Note: the PDK is modified. The flow below ran on ASAP7 with modified .lib files, in which the cells' delays, pin capacitances and power were randomly rescaled. The results are therefore not those of the original ASAP7. The other PDK files (.lef, .gds, wire RC) are unchanged.

--- config.mk ---
export PLATFORM = asap7
export DESIGN_NAME = sync_xfer_scheduler
export DESIGN_NICKNAME = d
export VERILOG_FILES = /design/src/rtl/sync_xfer_pkg.sv /design/src/rtl/sync_xfer_scheduler_rr_arbiter.sv /design/src/rtl/sync_xfer_scheduler.sv
export SDC_FILE = /design/constraint.sdc
export NUM_CORES = 1
export LEC_CHECK = 0
export BC_NLDM_LIB_FILES = /design/modified/asap7sc7p5t_AO_RVT_FF_nldm_211120.lib /design/modified/asap7sc7p5t_INVBUF_RVT_FF_nldm_220122.lib /design/modified/asap7sc7p5t_OA_RVT_FF_nldm_211120.lib /design/modified/asap7sc7p5t_SIMPLE_RVT_FF_nldm_211120.lib /design/modified/asap7sc7p5t_SEQ_RVT_FF_nldm_220123.lib
export BUFFER_PORTS_ARGS = -buffer_cell BUFx2_ASAP7_75t_R
export CELL_PAD_IN_SITES_DETAIL_PLACEMENT = 1
export CELL_PAD_IN_SITES_GLOBAL_PLACEMENT = 1
export CORE_MARGIN = 1.2
export CORE_UTILIZATION = 42
export CORNER = BC
export DETAILED_ROUTE_END_ITERATION = 8
export PLACE_DENSITY = 0.89
export REMOVE_ABC_BUFFERS = 1
export SYNTH_ARGS = -nofsm -noshare
export SYNTH_HDL_FRONTEND = slang
export SYNTH_HIERARCHICAL = 1
export SYNTH_MINIMUM_KEEP_SIZE = 0
export SYNTH_SLANG_ARGS = --single-unit
--- constraint.sdc ---
# times in ps, capacitances in fF
create_clock -name clk -period 280 [get_ports clk]
set_clock_uncertainty 15 [all_clocks]
set_input_delay 28 -clock clk [delete_from_list [all_inputs] [get_ports clk]]
set_output_delay 28 -clock clk [all_outputs]
set_load 0.5 [all_outputs]
--- src/rtl/sync_xfer_pkg.sv ---
// Shared types for the sync transfer scheduler.
// State encoding used by the scheduler FSM.
package sync_xfer_pkg;

  localparam int STATE_W = 2;

  typedef enum logic [STATE_W-1:0] {
    IDLE     = 2'd0,
    HOLD     = 2'd1,
    WAIT_ACK = 2'd2,
    GAP      = 2'd3
  } state_t;

endpackage

--- src/rtl/sync_xfer_scheduler_rr_arbiter.sv ---
// Combinational round-robin picker.
// First set request at or above ptr wins, wrapping at NUM_REQ.
module rr_arbiter #(
  parameter int NUM_REQ = 4,
  parameter int PTR_W   = 2
) (
  input  logic [NUM_REQ-1:0] req,
  input  logic [PTR_W-1:0]   ptr,
  output logic [NUM_REQ-1:0] win_oh,
  output logic [PTR_W-1:0]   win_idx,
  output logic               any_req
);

  logic             found;
  logic [PTR_W-1:0] j;

  always_comb begin
    win_oh  = '0;
    win_idx = '0;
    found   = 1'b0;
    j       = ptr;
    for (int k = 0; k < NUM_REQ; k++) begin
      if (!found && req[j]) begin
        found      = 1'b1;
        win_oh[j]  = 1'b1;
        win_idx    = j;
      end
      j = (j == PTR_W'(NUM_REQ - 1)) ? '0 : j + 1'b1;
    end
  end

  assign any_req = |req;

endmodule

--- src/rtl/sync_xfer_scheduler.sv ---
// Source-domain scheduler sharing one data synchroniser crossing.
// Define ACK_WAIT_EN to add the xfer_ack handshake state.
module sync_xfer_scheduler
  import sync_xfer_pkg::*;
#(
  parameter int NUM_REQ   = 4,
  parameter int BUS_WIDTH = 8,
  parameter int CNT_WIDTH = 4
) (
  input  logic                         clk,
  input  logic                         rst_n,
  input  logic [NUM_REQ-1:0]           req,
  input  logic [NUM_REQ*BUS_WIDTH-1:0] req_data,
  input  logic [CNT_WIDTH-1:0]         hold_cfg,
  input  logic [CNT_WIDTH-1:0]         gap_cfg,
`ifdef ACK_WAIT_EN
  input  logic                         xfer_ack,
`endif
  output logic [NUM_REQ-1:0]           grant,
  output logic [BUS_WIDTH-1:0]         unsync_bus,
  output logic                         bus_enable,
  output logic                         busy
);

  localparam int PTR_W = $clog2(NUM_REQ);

  state_t               state;
  logic [CNT_WIDTH-1:0] cnt;
  logic [PTR_W-1:0]     ptr;
  logic [NUM_REQ-1:0]   win_oh;
  logic [PTR_W-1:0]     win_idx;
  logic                 any_req;
  logic [BUS_WIDTH-1:0] word;

  rr_arbiter #(
    .NUM_REQ (NUM_REQ),
    .PTR_W   (PTR_W)
  ) u_arb (
    .req     (req),
    .ptr     (ptr),
    .win_oh  (win_oh),
    .win_idx (win_idx),
    .any_req (any_req)
  );

  always_comb begin
    word = '0;
    for (int i = 0; i < NUM_REQ; i++) begin
      if (win_oh[i]) word = word | req_data[i*BUS_WIDTH +: BUS_WIDTH];
    end
  end

  assign busy = (state != IDLE);

  always_ff @(posedge clk or negedge rst_n) begin
    if (!rst_n) begin
      state      <= IDLE;
      grant      <= '0;
      unsync_bus <= '0;
      bus_enable <= 1'b0;
      ptr        <= '0;
      cnt        <= '0;
    end else begin
      grant <= '0;
      case (state)
        IDLE: begin
          if (any_req) begin
            unsync_bus <= word;
            bus_enable <= 1'b1;
            grant      <= win_oh;
            cnt        <= hold_cfg;
            state      <= HOLD;
            ptr        <= (win_idx == PTR_W'(NUM_REQ - 1)) ?
                          '0 : win_idx + 1'b1;
          end
        end
        HOLD: begin
          if (cnt == '0) begin
            bus_enable <= 1'b0;
`ifdef ACK_WAIT_EN
            state      <= WAIT_ACK;
`else
            cnt        <= gap_cfg;
            state      <= GAP;
`endif
          end else begin
            cnt <= cnt - 1'b1;
          end
        end
`ifdef ACK_WAIT_EN
        WAIT_ACK: begin
          if (xfer_ack) begin
            cnt   <= gap_cfg;
            state <= GAP;
          end
        end
`endif
        GAP: begin
          if (cnt == '0) state <= IDLE;
          else           cnt   <= cnt - 1'b1;
        end
        default: state <= IDLE;
      endcase
    end
  end

endmodule

--- asap7_excerpts/config.mk ---
# Some lines of asap7/config.mk
# A value set with ?= is a default, which the design's own settings replace.
export DONT_USE_CELLS          = *x1p*_ASAP7* *xp*_ASAP7*
export DONT_USE_CELLS          += SDF* ICG*
export MIN_ROUTING_LAYER       ?= M2
export MIN_CLK_ROUTING_LAYER   ?= M4
export MAX_ROUTING_LAYER       ?= M7
--- asap7_excerpts/tech.lef ---
# Some lines of asap7/lef/asap7_tech_1x_201209.lef
LAYER M2
  TYPE ROUTING ;
  DIRECTION HORIZONTAL ;
  WIDTH 0.018 ;
  PITCH 0.045 0.036 ;
END M2
LAYER M3
  TYPE ROUTING ;
  DIRECTION VERTICAL ;
  PITCH 0.036 ;
  WIDTH 0.018 ;
END M3
LAYER M4
  TYPE ROUTING ;
  DIRECTION HORIZONTAL ;
  PITCH 0.048 ;
  WIDTH 0.024 ;
END M4
LAYER M5
  TYPE ROUTING ;
  DIRECTION VERTICAL ;
  PITCH 0.048 ;
  WIDTH 0.024 ;
END M5
LAYER M6
  TYPE ROUTING ;
  DIRECTION HORIZONTAL ;
  PITCH 0.064 ;
  WIDTH 0.032 ;
END M6
LAYER M7
  TYPE ROUTING ;
  DIRECTION VERTICAL ;
  PITCH 0.064 ;
  WIDTH 0.032 ;
  TYPE ROUTING ;
  DIRECTION VERTICAL ;
END M7
# Some lines of asap7/lef/asap7sc7p5t_28_R_1x_220121a.lef
SITE asap7sc7p5t
  CLASS CORE ;
  SIZE 0.054 BY 0.270 ;
END asap7sc7p5t
--- asap7_excerpts/setRC.tcl ---
# Some lines of asap7/setRC.tcl
# Resistance in kohm and capacitance in fF, per um of wire. Final timing uses extracted values instead.
set_layer_rc -layer M2 -resistance 4.62311E-02 -capacitance 1.84542E-01
set_layer_rc -layer M3 -resistance 3.63251E-02 -capacitance 1.53955E-01
set_layer_rc -layer M4 -resistance 2.03083E-02 -capacitance 1.89434E-01
set_layer_rc -layer M5 -resistance 1.93005E-02 -capacitance 1.71593E-01
set_layer_rc -layer M6 -resistance 1.18619E-02 -capacitance 1.76146E-01
set_layer_rc -layer M7 -resistance 1.25311E-02 -capacitance 1.47030E-01
set_wire_rc -signal -resistance 3.23151E-02 -capacitance 1.73323E-01
set_wire_rc -clock -resistance 5.13971E-02 -capacitance 1.44549E-01
--- asap7_excerpts/modified/cells.lib ---
/* Modified .lib (not the original ASAP7 values) */
/* An excerpt, not the whole library; the values are the modified ones that the flow read. Cells:
   for some kinds of gate, the type with the most total area after synthesis (run 1). It also covers
   part of the worst setup path after layout (run 1). Some of that path's arcs have their delay
   table, with only the index points near the path's slews and loads. Of an arc's conditions, only
   those that set its delay on the path are kept. Further tables are examples, with their first few
   index points only. Units and nominal conditions, the same in each file, are given once. Other
   cells, attributes and tables are omitted. */
/* /design/modified/asap7sc7p5t_AO_RVT_FF_nldm_211120.lib (modified) */
library (asap7sc7p5t_AO_RVT_FF_nldm_211120) {
  delay_model : table_lookup;
  capacitive_load_unit (1,ff);
  leakage_power_unit : "1pW";
  time_unit : "1ps";
  voltage_unit : "1V";
  input_threshold_pct_fall : 50;
  input_threshold_pct_rise : 50;
  nom_voltage : 0.77;
  output_threshold_pct_fall : 50;
  output_threshold_pct_rise : 50;
  slew_lower_threshold_pct_fall : 10;
  slew_lower_threshold_pct_rise : 10;
  slew_upper_threshold_pct_fall : 90;
  slew_upper_threshold_pct_rise : 90;
  lu_table_template (delay_template_7x7_x1) {
    variable_1 : input_net_transition;
    variable_2 : total_output_net_capacitance;
  }
  power_lut_template (power_template_7x7_x1) {
    variable_1 : input_transition_time;
    variable_2 : total_output_net_capacitance;
  }
  cell (AO21x1_ASAP7_75t_R) {
    area : 0.08748;
    leakage_power () {
      value : 96.7778;
    }
    pin (Y) {
      direction : output;
      function : "(A1 * A2) + (B)";
      max_capacitance : 46.08;
      internal_power () {
        related_pin : "B";
        when : "(!A1 * !A2)";
        rise_power (power_template_7x7_x1) {
          index_1 ("5, 10, 20");
          index_2 ("0.72, 1.44, 2.88");
          values ( \
            "0.135774, 0.142161, 0.1477", \
            "0.129254, 0.13451, 0.140244", \
            "0.125437, 0.130202, 0.136257" \
          );
        }
      }
    }
    pin (A1) {
      direction : input;
      capacitance : 0.613808;
      rise_capacitance : 0.613808;
      fall_capacitance : 0.605481;
    }
    pin (A2) {
      direction : input;
      capacitance : 0.627831;
      rise_capacitance : 0.627831;
      fall_capacitance : 0.627661;
    }
    pin (B) {
      direction : input;
      capacitance : 0.628118;
      rise_capacitance : 0.62055;
      fall_capacitance : 0.628118;
    }
  }
  cell (AO22x2_ASAP7_75t_R) {
    area : 0.1458;
    pin (Y) {
      direction : output;
      function : "(A1 * A2) + (B1 * B2)";
      max_capacitance : 92.16;
      timing () {
        related_pin : "B1";
        timing_sense : positive_unate;
        timing_type : combinational;
        when : "(!A1 * A2 * B2)";
        cell_fall (delay_template_7x7_x1) {
          index_1 ("5, 10");
          index_2 ("1.44, 2.88");
          values ( \
            "17.7093, 20.0822", \
            "19.04, 21.4124" \
          );
        }
      }
    }
    pin (A1) {
      direction : input;
      capacitance : 0.566977;
      rise_capacitance : 0.566977;
      fall_capacitance : 0.566624;
    }
    pin (A2) {
      direction : input;
      capacitance : 0.616219;
      rise_capacitance : 0.608856;
      fall_capacitance : 0.616219;
    }
    pin (B1) {
      direction : input;
      capacitance : 0.603287;
      rise_capacitance : 0.603287;
      fall_capacitance : 0.595819;
    }
    pin (B2) {
      direction : input;
      capacitance : 0.642278;
      rise_capacitance : 0.642278;
      fall_capacitance : 0.642243;
    }
  }
}
/* /design/modified/asap7sc7p5t_INVBUF_RVT_FF_nldm_220122.lib (modified) */
library (asap7sc7p5t_INVBUF_RVT_FF_nldm_211120) {
  lu_table_template (delay_template_7x7_x1) {
    variable_1 : input_net_transition;
    variable_2 : total_output_net_capacitance;
  }
  cell (BUFx2_ASAP7_75t_R) {
    area : 0.0729;
    leakage_power () {
      value : 89.588;
    }
    pin (Y) {
      direction : output;
      function : "A";
      max_capacitance : 92.16;
      timing () {
        related_pin : "A";
        timing_sense : positive_unate;
        timing_type : combinational;
        cell_rise (delay_template_7x7_x1) {
          index_1 ("5, 10, 20");
          index_2 ("1.44, 2.88");
          values ( \
            "9.62475, 11.3593", \
            "10.7812, 12.5114", \
            "12.8308, 14.5502" \
          );
        }
      }
    }
    pin (A) {
      direction : input;
      capacitance : 0.41547;
      rise_capacitance : 0.41547;
      fall_capacitance : 0.415228;
    }
  }
  cell (INVx1_ASAP7_75t_R) {
    area : 0.04374;
    leakage_power () {
      value : 22.5052;
    }
    pin (Y) {
      direction : output;
      function : "!A";
      max_capacitance : 46.08;
      timing () {
        related_pin : "A";
        timing_sense : negative_unate;
        timing_type : combinational;
        cell_rise (delay_template_7x7_x1) {
          index_1 ("5, 10, 20");
          index_2 ("5.76, 11.52");
          values ( \
            "12.7642, 23.1916", \
            "13.9296, 24.336", \
            "16.3378, 26.7111" \
          );
        }
      }
    }
    pin (A) {
      direction : input;
      capacitance : 0.663205;
      rise_capacitance : 0.663168;
      fall_capacitance : 0.663205;
    }
  }
}
/* /design/modified/asap7sc7p5t_OA_RVT_FF_nldm_211120.lib (modified) */
library (asap7sc7p5t_OA_RVT_FF_nldm_211120) {
  lu_table_template (delay_template_7x7_x1) {
    variable_1 : input_net_transition;
    variable_2 : total_output_net_capacitance;
  }
  power_lut_template (power_template_7x7_x1) {
    variable_1 : input_transition_time;
    variable_2 : total_output_net_capacitance;
  }
  cell (OA21x2_ASAP7_75t_R) {
    area : 0.10206;
    leakage_power () {
      value : 124.313;
    }
    pin (Y) {
      direction : output;
      function : "(A1 * B) + (A2 * B)";
      max_capacitance : 92.16;
      timing () {
        related_pin : "A2";
        timing_sense : positive_unate;
        timing_type : combinational;
        cell_fall (delay_template_7x7_x1) {
          index_1 ("5, 10, 20");
          index_2 ("1.44, 2.88");
          values ( \
            "9.96557, 11.4317", \
            "10.7899, 12.2259", \
            "12.5598, 14.0028" \
          );
        }
      }
      internal_power () {
        related_pin : "B";
        when : "(!A1 * A2)";
        rise_power (power_template_7x7_x1) {
          index_1 ("5, 10, 20");
          index_2 ("1.44, 2.88, 5.76");
          values ( \
            "0.196779, 0.205885, 0.216033", \
            "0.191432, 0.199934, 0.210621", \
            "0.187122, 0.193206, 0.196953" \
          );
        }
      }
    }
    pin (A1) {
      direction : input;
      capacitance : 0.599806;
      rise_capacitance : 0.591816;
      fall_capacitance : 0.599806;
    }
    pin (A2) {
      direction : input;
      capacitance : 0.629035;
      rise_capacitance : 0.629035;
      fall_capacitance : 0.628968;
    }
    pin (B) {
      direction : input;
      capacitance : 0.617231;
      rise_capacitance : 0.617231;
      fall_capacitance : 0.610374;
    }
  }
}
/* /design/modified/asap7sc7p5t_SIMPLE_RVT_FF_nldm_211120.lib (modified) */
library (asap7sc7p5t_SIMPLE_RVT_FF_nldm_250407) {
  lu_table_template (delay_template_7x7) {
    variable_1 : input_net_transition;
    variable_2 : total_output_net_capacitance;
  }
  cell (AND2x4_ASAP7_75t_R) {
    area : 0.1458;
    pin (Y) {
      direction : output;
      function : "(A * B)";
      max_capacitance : 184.32;
      timing () {
        related_pin : "B";
        timing_sense : positive_unate;
        timing_type : combinational;
        cell_fall (delay_template_7x7) {
          index_1 ("5, 10");
          index_2 ("2.88, 5.76, 11.52, 23.04");
          values ( \
            "11.6664, 13.5986, 16.9028, 22.9611", \
            "13.1014, 15.0304, 18.34, 24.4087" \
          );
        }
      }
    }
    pin (A) {
      direction : input;
      capacitance : 0.834935;
      rise_capacitance : 0.834935;
      fall_capacitance : 0.818203;
    }
    pin (B) {
      direction : input;
      capacitance : 0.804602;
      rise_capacitance : 0.803174;
      fall_capacitance : 0.804602;
    }
  }
  cell (AND3x1_ASAP7_75t_R) {
    area : 0.08748;
    cell_leakage_power : 70.2857;
    leakage_power () {
      value : 70.2857;
    }
    pin (Y) {
      direction : output;
      function : "(A * B * C)";
      max_capacitance : 46.08;
    }
    pin (A) {
      direction : input;
      capacitance : 0.483458;
      rise_capacitance : 0.482792;
      fall_capacitance : 0.483458;
    }
    pin (B) {
      direction : input;
      capacitance : 0.453211;
      rise_capacitance : 0.453211;
      fall_capacitance : 0.444944;
    }
    pin (C) {
      direction : input;
      capacitance : 0.477609;
      rise_capacitance : 0.477609;
      fall_capacitance : 0.468774;
    }
  }
  cell (NAND2x1_ASAP7_75t_R) {
    area : 0.08748;
    cell_leakage_power : 75.9437;
    leakage_power () {
      value : 75.9437;
    }
    pin (Y) {
      direction : output;
      function : "(!A) + (!B)";
      max_capacitance : 46.08;
      timing () {
        related_pin : "A";
        timing_sense : negative_unate;
        timing_type : combinational;
        cell_rise (delay_template_7x7) {
          index_1 ("5, 10, 20");
          index_2 ("0.72, 1.44, 2.88");
          values ( \
            "6.20395, 7.80576, 10.9194", \
            "7.51518, 9.12656, 12.2614", \
            "9.83544, 11.7527, 15.0112" \
          );
        }
      }
    }
    pin (A) {
      direction : input;
      capacitance : 0.906343;
      rise_capacitance : 0.906343;
      fall_capacitance : 0.87806;
    }
    pin (B) {
      direction : input;
      capacitance : 0.907662;
      rise_capacitance : 0.90631;
      fall_capacitance : 0.907662;
    }
  }
  cell (NOR2x2_ASAP7_75t_R) {
    area : 0.1458;
    cell_leakage_power : 54.1315;
    leakage_power () {
      value : 54.1315;
    }
    pin (Y) {
      direction : output;
      function : "(!A * !B)";
      max_capacitance : 92.16;
      timing () {
        related_pin : "A";
        timing_sense : negative_unate;
        timing_type : combinational;
        cell_rise (delay_template_7x7) {
          index_1 ("5, 10, 20");
          index_2 ("1.44, 2.88, 5.76");
          values ( \
            "6.8297, 8.7579, 12.5229", \
            "8.0315, 10.0268, 13.8147", \
            "9.58337, 11.9701, 16.1739" \
          );
        }
      }
    }
    pin (A) {
      direction : input;
      capacitance : 1.79206;
      rise_capacitance : 1.73296;
      fall_capacitance : 1.79206;
    }
    pin (B) {
      direction : input;
      capacitance : 1.89259;
      rise_capacitance : 1.89259;
      fall_capacitance : 1.88901;
    }
  }
  cell (OR4x1_ASAP7_75t_R) {
    area : 0.10206;
    cell_leakage_power : 46.4373;
    leakage_power () {
      value : 46.4373;
    }
    pin (Y) {
      direction : output;
      function : "(A) + (B) + (C) + (D)";
      max_capacitance : 46.08;
      timing () {
        related_pin : "A";
        timing_sense : positive_unate;
        timing_type : combinational;
        cell_rise (delay_template_7x7) {
          index_1 ("5, 10, 20");
          index_2 ("0.72, 1.44, 2.88");
          values ( \
            "9.26357, 11.1763, 14.7633", \
            "10.5872, 12.5022, 16.0997", \
            "12.4117, 14.3649, 17.9931" \
          );
        }
      }
    }
    pin (A) {
      direction : input;
      capacitance : 0.453282;
      rise_capacitance : 0.453282;
      fall_capacitance : 0.452212;
    }
    pin (B) {
      direction : input;
      capacitance : 0.423415;
      rise_capacitance : 0.415479;
      fall_capacitance : 0.423415;
    }
    pin (C) {
      direction : input;
      capacitance : 0.42251;
      rise_capacitance : 0.41377;
      fall_capacitance : 0.42251;
    }
    pin (D) {
      direction : input;
      capacitance : 0.435006;
      rise_capacitance : 0.425502;
      fall_capacitance : 0.435006;
    }
  }
  cell (TIEHIx1_ASAP7_75t_R) {
    area : 0.04374;
    cell_leakage_power : 0.925385;
    leakage_power () {
      value : 0.925385;
    }
    pin (H) {
      direction : output;
      function : "1";
    }
  }
  cell (XNOR2x2_ASAP7_75t_R) {
    area : 0.16038;
    cell_leakage_power : 114.23;
    leakage_power () {
      value : 114.23;
    }
    pin (Y) {
      direction : output;
      function : "(A * B) + (!A * !B)";
      max_capacitance : 92.16;
      timing () {
        related_pin : "A";
        timing_sense : non_unate;
        timing_type : combinational;
        cell_rise (delay_template_7x7) {
          index_1 ("5, 10");
          index_2 ("1.44, 2.88, 5.76");
          values ( \
            "18.8691, 20.9325, 24.6369", \
            "19.9205, 21.9888, 25.6895" \
          );
        }
      }
    }
    pin (A) {
      direction : input;
      capacitance : 1.00648;
      rise_capacitance : 1.00052;
      fall_capacitance : 1.00648;
    }
    pin (B) {
      direction : input;
      capacitance : 0.943336;
      rise_capacitance : 0.943336;
      fall_capacitance : 0.853942;
    }
  }
}
/* /design/modified/asap7sc7p5t_SEQ_RVT_FF_nldm_220123.lib (modified) */
library (asap7sc7p5t_SEQ_RVT_FF_nldm_220123) {
  lu_table_template (delay_template_7x7) {
    variable_1 : input_net_transition;
    variable_2 : total_output_net_capacitance;
  }
  power_lut_template (passive_power_template_7x1) {
    variable_1 : input_transition_time;
  }
  cell (DFFASRHQNx1_ASAP7_75t_R) {
    area : 0.37908;
    leakage_power () {
      value : 114.403;
    }
    pin (QN) {
      direction : output;
      function : "IQN";
      max_capacitance : 46.08;
      timing () {
        related_pin : "CLK";
        timing_sense : non_unate;
        timing_type : rising_edge;
        cell_fall (delay_template_7x7) {
          index_1 ("20, 40");
          index_2 ("0.72, 1.44");
          values ( \
            "24.5141, 26.8643", \
            "27.0041, 29.3524" \
          );
        }
      }
    }
    pin (CLK) {
      direction : input;
      capacitance : 0.513215;
      rise_capacitance : 0.513215;
      fall_capacitance : 0.513017;
      internal_power () {
        when : "(!D * !RESETN * !SETN * !QN)";
        rise_power (passive_power_template_7x1) {
          index_1 ("5, 10");
          values ( \
            "0.28767, 0.283508" \
          );
        }
      }
    }
    pin (D) {
      direction : input;
      capacitance : 0.635898;
      rise_capacitance : 0.635898;
      fall_capacitance : 0.632921;
    }
    pin (RESETN) {
      direction : input;
      capacitance : 0.818967;
      rise_capacitance : 0.818967;
      fall_capacitance : 0.816309;
    }
    pin (SETN) {
      direction : input;
      capacitance : 1.18775;
      rise_capacitance : 1.18535;
      fall_capacitance : 1.18775;
    }
    ff (IQN,IQNN) {
      clear : "!SETN";
      clocked_on : "CLK";
      next_state : "!D";
      preset : "!RESETN";
    }
  }
}
# results with the modified .lib
# The excerpt's cells in the synthesized netlist (run 1)
# synth_cell_usage
cell_type	count	total_area_um2
DFFASRHQNx1	21	7.961
AO21x1	21	1.837
OA21x2	14	1.429
INVx1	29	1.268
AND3x1	8	0.700
BUFx2	8	0.583
NAND2x1	5	0.437
NOR2x2	3	0.437
AND2x4	2	0.292
XNOR2x2	1	0.160
AO22x2	1	0.146
OR4x1	1	0.102
TIEHIx1	1	0.044
other types (20)	56	6.838
all cells	171	22.234

# Worst setup path after layout (run 1), arc by arc
# With extracted wires. A load is pins plus wire; the timer also models wire resistance, so a delay can differ from the table's value at that load.
# layout_launch
path_kind	register to register
launch_clock_arrival_ps	24.9
# layout_arcs
cell_type	arc	edges	wire_delay_in_ps	input_slew_ps	fanout	output_load_fF	arc_delay_ps	out_arrival_ps
DFFASRHQNx1	CLK->QN	rise->fall	0.0	20.4	1	0.70	24.5	49.4
INVx1	A->Y	fall->rise	0.0	8.4	8	6.73	14.6	64.0
INVx2	A->Y	rise->fall	1.3	30.8	6	5.08	10.2	75.5
AO21x1	B->Y	fall->fall	0.2	14.2	1	0.82	16.2	91.9
AO22x2	B1->Y	fall->fall	0.1	7.2	1	1.21	17.9	109.9
AND2x4	B->Y	fall->fall	0.1	7.3	9	5.97	13.9	123.9
AO22x1	B2->Y	fall->fall	1.1	10.7	1	0.67	17.4	142.4
AO221x1	C->Y	fall->fall	0.1	7.4	1	0.73	20.2	162.7
OA21x2	A2->Y	fall->fall	0.0	8.2	1	0.75	9.8	172.6
# layout_capture
arrival_ps	172.6
required_time_ps	288.4
path_slack_ps	115.8

# results with the modified .lib
==> results by group, run 1 <==
Drt
  • Vias per std cell: 6.30
  • DRC errors left: 0
  • Detail-routed net length per standard cell: 1.85 um
  • Antenna-violating nets left: 0
  • First-pass DRT Iterations: 3
  • Final wirelength: 541 um
  • Via count: around 1800
  • DRT iter0 DRCs: 67

Placement
  • Detail Placement HPWL: 442 um
  • GP Congestion: roughly 0.5
  • Placed instance area: ~28 um2
  • I/O Buffers: 59

Clock tree
  • Clock Latency Late Sink: between 20 and 30 ps
  • Clock Path Buffers: 2
  • Clk sinks: 21
  • TritonCTS clock tree: done
  • CTS root buffer: BUFx2
  • Htree depth: 1
  • Clock transition at path regs: a little over 20 ps
  • Num CTS Buffers: 3

Finish
  • Post-route cell area: 28.0 um2
  • Nets: 287
  • Most frequent cells in the layout: BUFx2 (63), INVx1 (29), AO21x1 (21), DFFASRHQNx1 (21), TIEHIx1 (21)
  • Ant diodes: 0
  • Area of the multi-input gates: about 12 um2
  • Commonest non-fill, non-tap cell in the layout: BUFx2
  • FF/Latch Area: ~8.0 um2
  • Share of layout cells above drive strength 1: roughly 43%
  • FILL cells: between 300 and 400
  • Layout area overhead: 25.8%

Synth
  • Fraction of registers with async set/reset: 100%
  • Most area-consuming cells after synthesis: DFFASRHQNx1 (36%), AO21x1 (8.3%), OA21x2 (6.4%), INVx1 (5.7%), AO221x1 (5.2%)
  • Yosys top cell area share: between 30% and 40%
  • Netlist cell types: 33
  • Post-synthesis cell count: 171
  • Post-synth top area cell: DFFASRHQNx1
  • #FFs+latches synth: 21
  • Most used DFF post-synth: DFFASRHQNx1
  • Seq/Total Area, Yosys: 35.8%
  • Netlist Area Pre-Place: about 22 um2
  • Synth warnings: 33
  • Syn avg cell area: around 0.13 um2

Power
  • Leak: around 12 nW
  • Maximum vdd drop: between 3000 and 4000 uV
  • P per Cell Area: around 22000 nW/um2

Worst setup path
  • Reg2Reg Depth: 8
  • Crit path DAT: approximately 170 ps
  • Crit-path slowest cell: DFFASRHQNx1
  • Flop-to-flop setup slack: roughly 120 ps
  • Critical path endpoint category: flip-flop
  • CP peak stage delay: approximately 24 ps
  • Crit Path Category: reg -> reg
  • CP max FO: 9
  • CP startpoint kind: flip-flop
  • Cell-by-cell trace of the critical path: INVx1 > INVx2 > AO21x1 > AO22x2 > AND2x4 > AO22x1 > AO221x1 > OA21x2
  • Worst Path Required: between 200 and 300 ps

Global route
  • Total GRT Usage: a little over 7%
  • First-pass GRT wire length: roughly 850 um
  • Overflow after GRT: 0
  • Largest net degree at the start of global routing: 22
  • Vias in the first global route: slightly below 2000

Timing
  • Min cycle time layout: 164 ps
  • Final setup vio count: 0
  • Final hold violation count: 0
  • Measured slew at the worst slew-check pin: 91.8 ps
  • Post-route setup TNS: 0 ps
  • Final Max Tran Viols: 0
  • Fmax: 6090 MHz
  • Unrepaired setup endpoints after global routing: false
  • Hold_ws: 4.20 ps
  • Final period utilization: between 50% and 60%
  • Slew headroom: a little under three quarters

Min path
  • Hold Crit Class: in -> reg
  • Hold Path Stages: 4

Floorplan
  • Die height: between 9 and 10 um
  • Rows: 26
  • Chip Width: ~9.7 um
  • Die area: between 90 and 100 um2
  • Ports: 60
  • Initial Util: between 40% and 50%
  • Core ar.: roughly 50 um2

Job
  • Max_cap viols: 0

Run status
  • Outcome: completed
==> state kept, by name, indices dropped and copies added (netlist names) <==
signal	flops
unsync_bus	8
cnt	4
grant	4
ptr	2
state	2
bus_enable	1
==> synthesized netlist by cell type, drive strengths merged, types with 2 or more instances <==
cell	instances
AO32	3
AND3	8
OAI21	2
AO21	21
AOI21	2
NOR2	6
OA211	5
BUF	15
OA22	3
DFFASRHQN	21
OA21	14
AO221	8
AND2	7
AOI22	2
NAND2	5
AOI211	2
INV	30
AO22	9
==> power by group <==
group,leakage [nW],internal (mW),switching [mW]
registers,1.44,0.150,0.0406
logic,10.5,0.204,0.170
clock network,0.235,0.0191,0.0345
total,12.1,0.374,0.245
==> timing repair <==
action                    in CTS  in global routing
hold endpoints to repair      18                  0
setup buffers                  0                  0
hold buffers                   1                  0
resized for setup              0                  0
==> cells by family after synthesis <==
family / count (synthesis) / share of synthesized area, %
flops: 21 / 35.8
xor+xnor: 2 / 1.44
buf+inv: 45 / 12.1
other cells: 1 / 0.197
simple gates: 30 / 13.3
compound gates: 72 / 37.1
==> worst paths after layout <==
path	startpoint	endpoint
worst max register to register	ptr[1]	unsync_bus[0]
worst min register to register	cnt[3]	cnt[3]
worst min-delay path	gap_cfg[3]	cnt[3]
max in group asynchronous	rst_n	unsync_bus[7]
min in group asynchronous	rst_n	unsync_bus[5]
worst max-delay path	ptr[1]	unsync_bus[0]
==> routing by layer <==
metal / track usage (%) / routed length, um
M3: 15.4 / 268
M6: 0 / 0
M5: 4.42 / 60
M7: 0 / 0
M4: 1.97 / 38
M2: 13.2 / 173
==> through the flow <==
step / setup WS [ps] / std cells / power, mW / utilization [%]
after floorplan: 123 / 176 / 0.494 / -
after global placement: 98.3 / 287 / 0.562 / 54.7
after detailed placement: 95.1 / 287 / 0.570 / 54.7
after CTS: 115 / 292 / 0.622 / 55.5
after global routing: 110 / 292 / 0.646 / 55.5
final: 116 / 292 / 0.619 / 55.5
==> worst max-delay path: cells and delay by family, from the launching register on <==
kind | cells | cell delay, ps
flops | 1 | 24
simple gates | 1 | 14
compound gates | 5 | 82
buf+inv | 2 | 25
==> area by class of cell <==
cell class | count | area share (%)
tie cells | 21 | 3.28
clock buffers | 4 | 1.20
flip-flops and latches | 21 | 28.5
multi-input cells | 104 | 41.2
well taps | 52 | 5.42
inverters | 30 | 4.74
repair buffers | 60 | 15.6
Note: power is estimated with default switching activity, not from simulation.
==> inputs of run 2 (changes only) <==
--- a/config.mk
+++ b/config.mk
@@ -10,10 +10,10 @@
 export CELL_PAD_IN_SITES_DETAIL_PLACEMENT = 1
 export CELL_PAD_IN_SITES_GLOBAL_PLACEMENT = 1
 export CORE_MARGIN = 1.2
-export CORE_UTILIZATION = 42
+export CORE_UTILIZATION = 35
 export CORNER = BC
 export DETAILED_ROUTE_END_ITERATION = 8
-export PLACE_DENSITY = 0.89
+export PLACE_DENSITY = 0.8
 export REMOVE_ABC_BUFFERS = 1
 export SYNTH_ARGS = -nofsm -noshare
 export SYNTH_HDL_FRONTEND = slang
==> constraint.sdc (replaced) <==
# times in ps, capacitances in fF
create_clock -name clk -period 134 [get_ports clk]
set_clock_uncertainty 15 [all_clocks]
set_input_delay 13.4 -clock clk [delete_from_list [all_inputs] [get_ports clk]]
set_output_delay 13.4 -clock clk [all_outputs]
set_load 0.5 [all_outputs]
# results with the modified .lib
==> run 2 against run 1 <==
The flow now finishes with violations (setup timing); sequential cell count unchanged; wire length grew 30%; clock power increased by 92%; non-clock buffer count up 62; combinational power rose to 3.0 times the previous value; clock-buffer cell count decreased by 1; maximum frequency rose by 7.6%; sequential power rose by 86%; via count increased by 22%; global-route usage rose by 0.30 points; first-iteration DRC count shrank 33%; critical path type unchanged.
==> results by group, run 2 (synthesis results as in run 1) <==
Worst setup path
  • Crit Path Category: reg -> reg
  • CP top delay family: compound AO/OA/AOI/OAI gates
  • Bufs and invs on worst path: 2 (unchanged)
  • CP startpoint kind: flip-flop
  • Crit path DAT: 161 ps (-12 ps)
  • Worst Path Required: 142 ps (-146 ps)
  • CP max FO: 4 (-5)
  • Crit-path slowest cell: DFFASRHQNx1
  • Cell-by-cell trace of the critical path: INVx2 > BUFx6f > AO21x1 > AO22x2 > AND2x4 > AO22x1 > AO221x1 > OA21x2
  • CP peak stage delay: 27 ps (+3 ps)
  • Critical path endpoint category: flip-flop

Finish
  • Nets: 351 (+22%)
  • Most frequent cells in the layout: BUFx2 (86), BUFx3 (29), INVx1 (27)
  • Largest Register: unsync_bus
  • Ant diodes: 0 (unchanged)
  • Max FFs per register: 8 (unchanged)
  • Biggest regs: unsync_bus: 8 flops, cnt: 4 flops, grant: 4 flops
  • Layout area overhead: 53.2%
  • FILL cells: 489 (+26%)
  • Commonest non-fill, non-tap cell in the layout: BUFx2
  • Share of layout cells above drive strength 1: 56.6% (+14 points)
  • Post-route cell area: 34.1 um2 (+22%)

Timing
  • Final Max Tran Viols: 0 (unchanged)
  • Measured slew at the worst slew-check pin: 55.6 ps (-36.2 ps)
  • Final setup vio count: 10 (+10)
  • Final period utilization: 114% (+55 points)
  • Final hold violation count: 0 (unchanged)
  • Slew headroom: 82.6% (+11 points)
  • Final setup margin: -18.6 ps (-134 ps)
  • Fmax: 6550 MHz (+7.6%)
  • Min cycle time layout: 153 ps (-11.6 ps)
  • Unrepaired setup endpoints after global routing: true

Drt
  • Vias per std cell: 6.24 (-0.99%)
  • Final wirelength: 702 um (+30%)
  • Antenna-violating nets left: 0 (unchanged)
  • WL M4: 61 um (+61%)
  • M3 routed WL: 342 um (+28%)
  • WL M2: 269 um (+55%)
  • DRC errors left: 0 (unchanged)
  • Via count: 2246 (+22%)
  • First-pass DRT Iterations: 4 (+1)
  • DRT iter0 DRCs: 45 (-33%)
  • Detail-routed net length per standard cell: 1.95 um (+5.2%)

Floorplan
  • Rows: 28 (+7.7%)
  • Die height: 10.4 um (+7.2%)
  • Die area: 108 um2 (+15%)
  • Core ar.: 59.6 um2 (+18%)
  • Chip Width: 10.4 um (+7.2%)
  • Ports: 60 (unchanged)
  • Initial Util: 37.3% (-6.8 points)

Placement
  • Detail Placement HPWL: 486 um (+9.9%)
  • I/O Buffers: 59 (unchanged)
  • Worst slack, placed: -11.4 ps (-107 ps)
  • GP Congestion: 0.554 (+8.9%)
  • Placed instance area: 30.4 um2 (+10%)

Run status
  • Outcome: finished with violations
  • Violated checks: setup timing

Power
  • Maximum vdd drop: 7890 uV (+100%)
  • Leak: 17.5 nW (+44%)
  • P per Cell Area: 46000 nW/um2 (+110%)

Clock tree
  • Clock Latency Late Sink: 27 ps (about the same)
  • Clock transition at path regs: 24 ps (+3 ps)
  • Clk sinks: 21 (unchanged)
  • Clock Path Buffers: 2 (unchanged)
  • Htree depth: 1 (unchanged)
  • Num CTS Buffers: 3 (unchanged)
  • TritonCTS clock tree: done
  • CTS root buffer: BUFx2

Global route
  • Total GRT Usage: 7.49% (+0.30 points)
  • First-pass GRT wire length: 1.07 mm (+26%)
  • Largest net degree at the start of global routing: 22 (unchanged)
  • Vias in the first global route: 2154 (+12%)
  • Overflow after GRT: 0 (unchanged)

Job
  • Max_cap viols: 0 (unchanged)

Min path
  • Hold Crit Class: in -> reg
-- run 2: metrics by stage --
step | util, % | std cells | hold WS, ps | total power, mW | TNS [ps]
2_1_floorplan | - | 176 | -11.7 | 1.03 | -105
3_3_place_gp | 51.0 | 319 | 11.9 | 1.30 | -73.8
3_5_place_dp | 51.0 | 319 | 12.0 | 1.32 | -87.9
4_1_cts | 55.6 | 352 | 3.22 | 1.48 | -106
5_1_grt | 57.2 | 360 | 2.21 | 1.63 | -177
6_report | 57.2 | 360 | 1.48 | 1.57 | -146
-- run 2: worst paths after layout --
kind	end	startpoint	cells after the start	slack, ps
max	unsync_bus[0]	ptr[1]	8	-19
max in group asynchronous	unsync_bus[6]	rst_n	4	84
min	grant[3]	req[3]	3	1
min reg2reg	bus_enable	bus_enable	2	18
min in group asynchronous	cnt[1]	rst_n	4	5
max reg2reg	unsync_bus[0]	ptr[1]	8	-19
-- run 2: layout make-up --
type                    count  area (um2)  share of cell area, %
flip-flops and latches     21        7.96                   23.4
repair buffers            122        10.0                   29.4
inverters                  30        1.37                   4.02
clock buffers               3       0.219                  0.642
multi-input cells         106        11.9                   34.9
tie cells                  21       0.919                   2.70
clock inverters             1      0.0583                  0.171
well taps                  56        1.63                   4.79
-- run 2: per-layer routing --
metal	vias to the layer above	GRT usage (%)	share of wire, %
M1	844	-	-
M2	1218	17.1	38
M3	156	15.2	49
M4	28	1.40	8.7
M5	0	2.57	4.0
M6	0	0	0
M7	-	0	0
-- run 2: where the power goes --
group | internal, mW | total [mW] | leakage [nW] | switching [mW]
logic | 0.629 | 1.11 | 15.9 | 0.479
registers | 0.313 | 0.356 | 1.44 | 0.0433
clock network | 0.0252 | 0.103 | 0.157 | 0.0782
total | 0.967 | 1.57 | 17.5 | 0.601
-- run 2: timing repair --
| action | 4_1_cts | 5_1_grt |
|---|---|---|
| cloned | 0 | 2 |
| resized for setup | 6 | 7 |
| setup buffers | 5 | 6 |
| hold endpoints to repair | 31 | 0 |
| hold buffers | 24 | 0 |
| pin swaps | 4 | 14 |
| setup endpoints to repair | 9 | 10 |
-- run 2: worst min-delay path, cell delays in order --
cell and delay [ps]:
BUFx2 11, OA211x2 16, AND3x1 10
==> inputs of run 3 (changes only) <==
--- a/config.mk
+++ b/config.mk
@@ -13,7 +13,7 @@
 export CORE_UTILIZATION = 35
 export CORNER = BC
 export DETAILED_ROUTE_END_ITERATION = 8
-export PLACE_DENSITY = 0.8
+export PLACE_DENSITY_LB_ADDON = 0.1
 export REMOVE_ABC_BUFFERS = 1
 export SYNTH_ARGS = -nofsm -noshare
 export SYNTH_HDL_FRONTEND = slang
# results with the modified .lib
==> run 3 against run 2 <==
The flow still finishes with violations (setup timing); combinational power is 11% lower; first-iteration DRC count fell by 4.4%; sequential share of layout area rose by 0.65 points; cell count is 1.4% lower; maximum frequency rose by 5.6%; sequential cell count did not move; register-to-register slack improved by 8 ps; critical path depth is the same; final area is 2.7% lower; global-route usage shrank 0.44 points; clock power hardly changed; largest cell class unchanged; largest power group unchanged.
==> results by group, run 3 (synthesis results as in run 1) <==
Run status
  • Outcome: finished with violations
  • Violated checks: setup timing

Timing
  • Hold_ws: 1.93 ps (+0.449 ps)
  • Measured slew at the worst slew-check pin: 55.4 ps (-0.168 ps)
  • Unrepaired setup endpoints after global routing: true
  • Final setup margin: -10.5 ps (+8.12 ps)
  • Final Max Tran Viols: 0 (unchanged)
  • Fmax: 6920 MHz (+5.6%)
  • Final setup vio count: 9 (-1)
  • Min cycle time layout: 145 ps (-8.12 ps)
  • Final hold violation count: 0 (unchanged)
  • Slew headroom: 82.7% (about the same)
  • Final period utilization: 108% (-6.1 points)

Floorplan
  • Core ar.: 59.6 um2 (unchanged)
  • Die height: 10.4 um (unchanged)
  • Ports: 60 (unchanged)
  • Die area: 108 um2 (unchanged)
  • Rows: 28 (unchanged)
  • Chip Width: 10.4 um (unchanged)
  • Initial Util: 37.3% (unchanged)

Power
  • P per Cell Area: 43700 nW/um2 (-5.0%)
  • Leak: 16.6 nW (-5.2%)
  • Sw Share: 37.9% (-0.38 points)
  • Psw: 0.550 mW (-8.5%)
  • Int Pwr: 0.900 mW (-7.0%)
  • Maximum vdd drop: 7080 uV (-10%)
  • Clk network pwr share: 7.0% (+0.4 points)
  • Seq pwr share: 24.7% (+2.0 points)
  • Comb pwr share: 68.4% (-2.3 points)

Drt
  • Antenna-violating nets left: 0 (unchanged)
  • First-pass DRT Iterations: 4 (unchanged)
  • Via count: 2105 (-6.3%)
  • Detail-routed net length per standard cell: 1.72 um (-12%)
  • DRC errors left: 0 (unchanged)
  • Final wirelength: 612 um (-13%)
  • Vias per std cell: 5.93 (-5.0%)
  • DRT iter0 DRCs: 43 (-4.4%)

Finish
  • Biggest regs: unsync_bus: 8 flops, cnt: 4 flops, grant: 4 flops
  • Max FFs per register: 8 (unchanged)
  • FILL cells: 485 (-0.82%)
  • Area of the multi-input gates: 11.6 um2 (-2.5%)
  • Ant diodes: 0 (unchanged)
  • Most frequent cells in the layout: BUFx2 (85), BUFx3 (33), INVx1 (28)
  • Share of layout cells above drive strength 1: 54.5% (-2.1 points)
  • Layout area overhead: 49.1%
  • FF/Latch Area: 7.96 um2 (unchanged)
  • Commonest non-fill, non-tap cell in the layout: BUFx2
  • Nets: 346 (-1.4%)
  • Largest Register: unsync_bus
  • Post-route cell area: 33.2 um2 (-2.7%)

Global route
  • Largest net degree at the start of global routing: 22 (unchanged)
  • Overflow after GRT: 0 (unchanged)
  • First-pass GRT wire length: 992 um (-7.5%)
  • Total GRT Usage: 7.05% (-0.44 points)
  • Vias in the first global route: 2075 (-3.7%)

Placement
  • I/O Buffers: 59 (unchanged)
  • Detail Placement HPWL: 472 um (-2.9%)
  • GP Congestion: 0.537 (-3.0%)
  • Placed instance area: 30.7 um2 (+0.96%)

Clock tree
  • Num CTS Buffers: 3 (unchanged)
  • Clock Latency Late Sink: 25 ps (-2 ps)
  • Clock transition at path regs: 20 ps (-4 ps)
  • CTS root buffer: BUFx2
  • TritonCTS clock tree: done
  • Htree depth: 1 (unchanged)
  • Clock Path Buffers: 2 (unchanged)
  • Clk sinks: 21 (unchanged)

Worst setup path
  • CP max FO: 4 (unchanged)
  • Crit Path Category: reg -> reg
  • Crit-path slowest cell: DFFASRHQNx1
  • Worst Path Required: 143 ps (+2 ps)
  • CP top delay family: compound AO/OA/AOI/OAI gates
  • Critical path endpoint category: flip-flop
  • Cell-by-cell trace of the critical path: INVx2 > INVx2 > AO21x1 > AO22x2 > AND2x4 > AO22x1 > AO221x1 > OA21x2
  • CP peak stage delay: 28 ps (about the same)
  • Crit path DAT: 154 ps (-7 ps)
  • Critical Path Most Common Cell: INVx2
  • Bufs and invs on worst path: 2 (unchanged)
  • CP startpoint kind: flip-flop

Job
  • Max_cap viols: 0 (unchanged)

Min path
  • Hold Crit Class: in -> reg
-- run 3: cell types whose count changed in the layout (fill, tap and decap cells not counted), sizes merged --
cell   delta
BUF       -3
OA211     -1
AND2      -1
-- run 3: final timing paths --
kind | start | end | slack [ps] | cells past startpoint
min | gap_cfg[0] | cnt[0] | 2 | 4
max | ptr[1] | unsync_bus[0] | -11 | 8
max in group asynchronous | rst_n | unsync_bus[1] | 86 | 4
min reg2reg | cnt[3] | cnt[3] | 9 | 1
min in group asynchronous | rst_n | cnt[3] | 8 | 4
max reg2reg | ptr[1] | unsync_bus[0] | -11 | 8
-- run 3: area by class of cell --
type / count / share of cell area, %
tie: 21 / 2.77
multi-input combinational: 104 / 35.0
timing repair buffer: 119 / 28.4
inverter: 30 / 4.05
tap: 56 / 4.93
clock buffer: 3 / 0.660
clock inverter: 1 / 0.176
sequential: 21 / 24.0
-- run 3: what timing repair did --
item / 4_1_cts / 5_1_grt
gates resized for setup: 2 / 3
hold endpoints to repair: 30 / 0
pin swaps: 2 / 1
hold buffers: 23 / 0
setup buffers: 1 / 2
endpoints found under the setup margin: 11 / 10
-- run 3: power by group through the flow --
stage	Clock, mW	Sequential, mW	Combinational [mW]
after global placement	0	0.365	0.940
after global routing	0.110	0.363	1.04
after floorplan	0	0.391	0.641
after detailed placement	0	0.366	0.946
final	0.101	0.358	0.991
after CTS	0.105	0.358	0.973
-- run 3: worst min-delay path: stages --
cell and delay (ps):
BUFx2 8, NAND2x1 4, AO32x1 17, AOI22x1 7
-- run 3: metrics by stage --
step	utilization [%]	power (mW)	setup slack [ps]	TNS, ps	cells
CTS	55.1	1.44	-11.1	-80.8	353
floorplan	-	1.03	-18.2	-105	176
detailed placement	51.5	1.31	-11.3	-86.8	325
global placement	51.5	1.31	-8.38	-64.3	325
global route	55.6	1.52	-14.4	-120	355
finish	55.6	1.45	-10.5	-82.0	355
-- run 3: metal layers --
metal,global-route usage [%],vias to the layer above,wire (um)
M1,-,830,-
M2,15.9,1130,254
M3,13.3,103,271
M4,1.70,42,38
M5,3.60,0,48
M6,0,0,0
M7,0,-,0
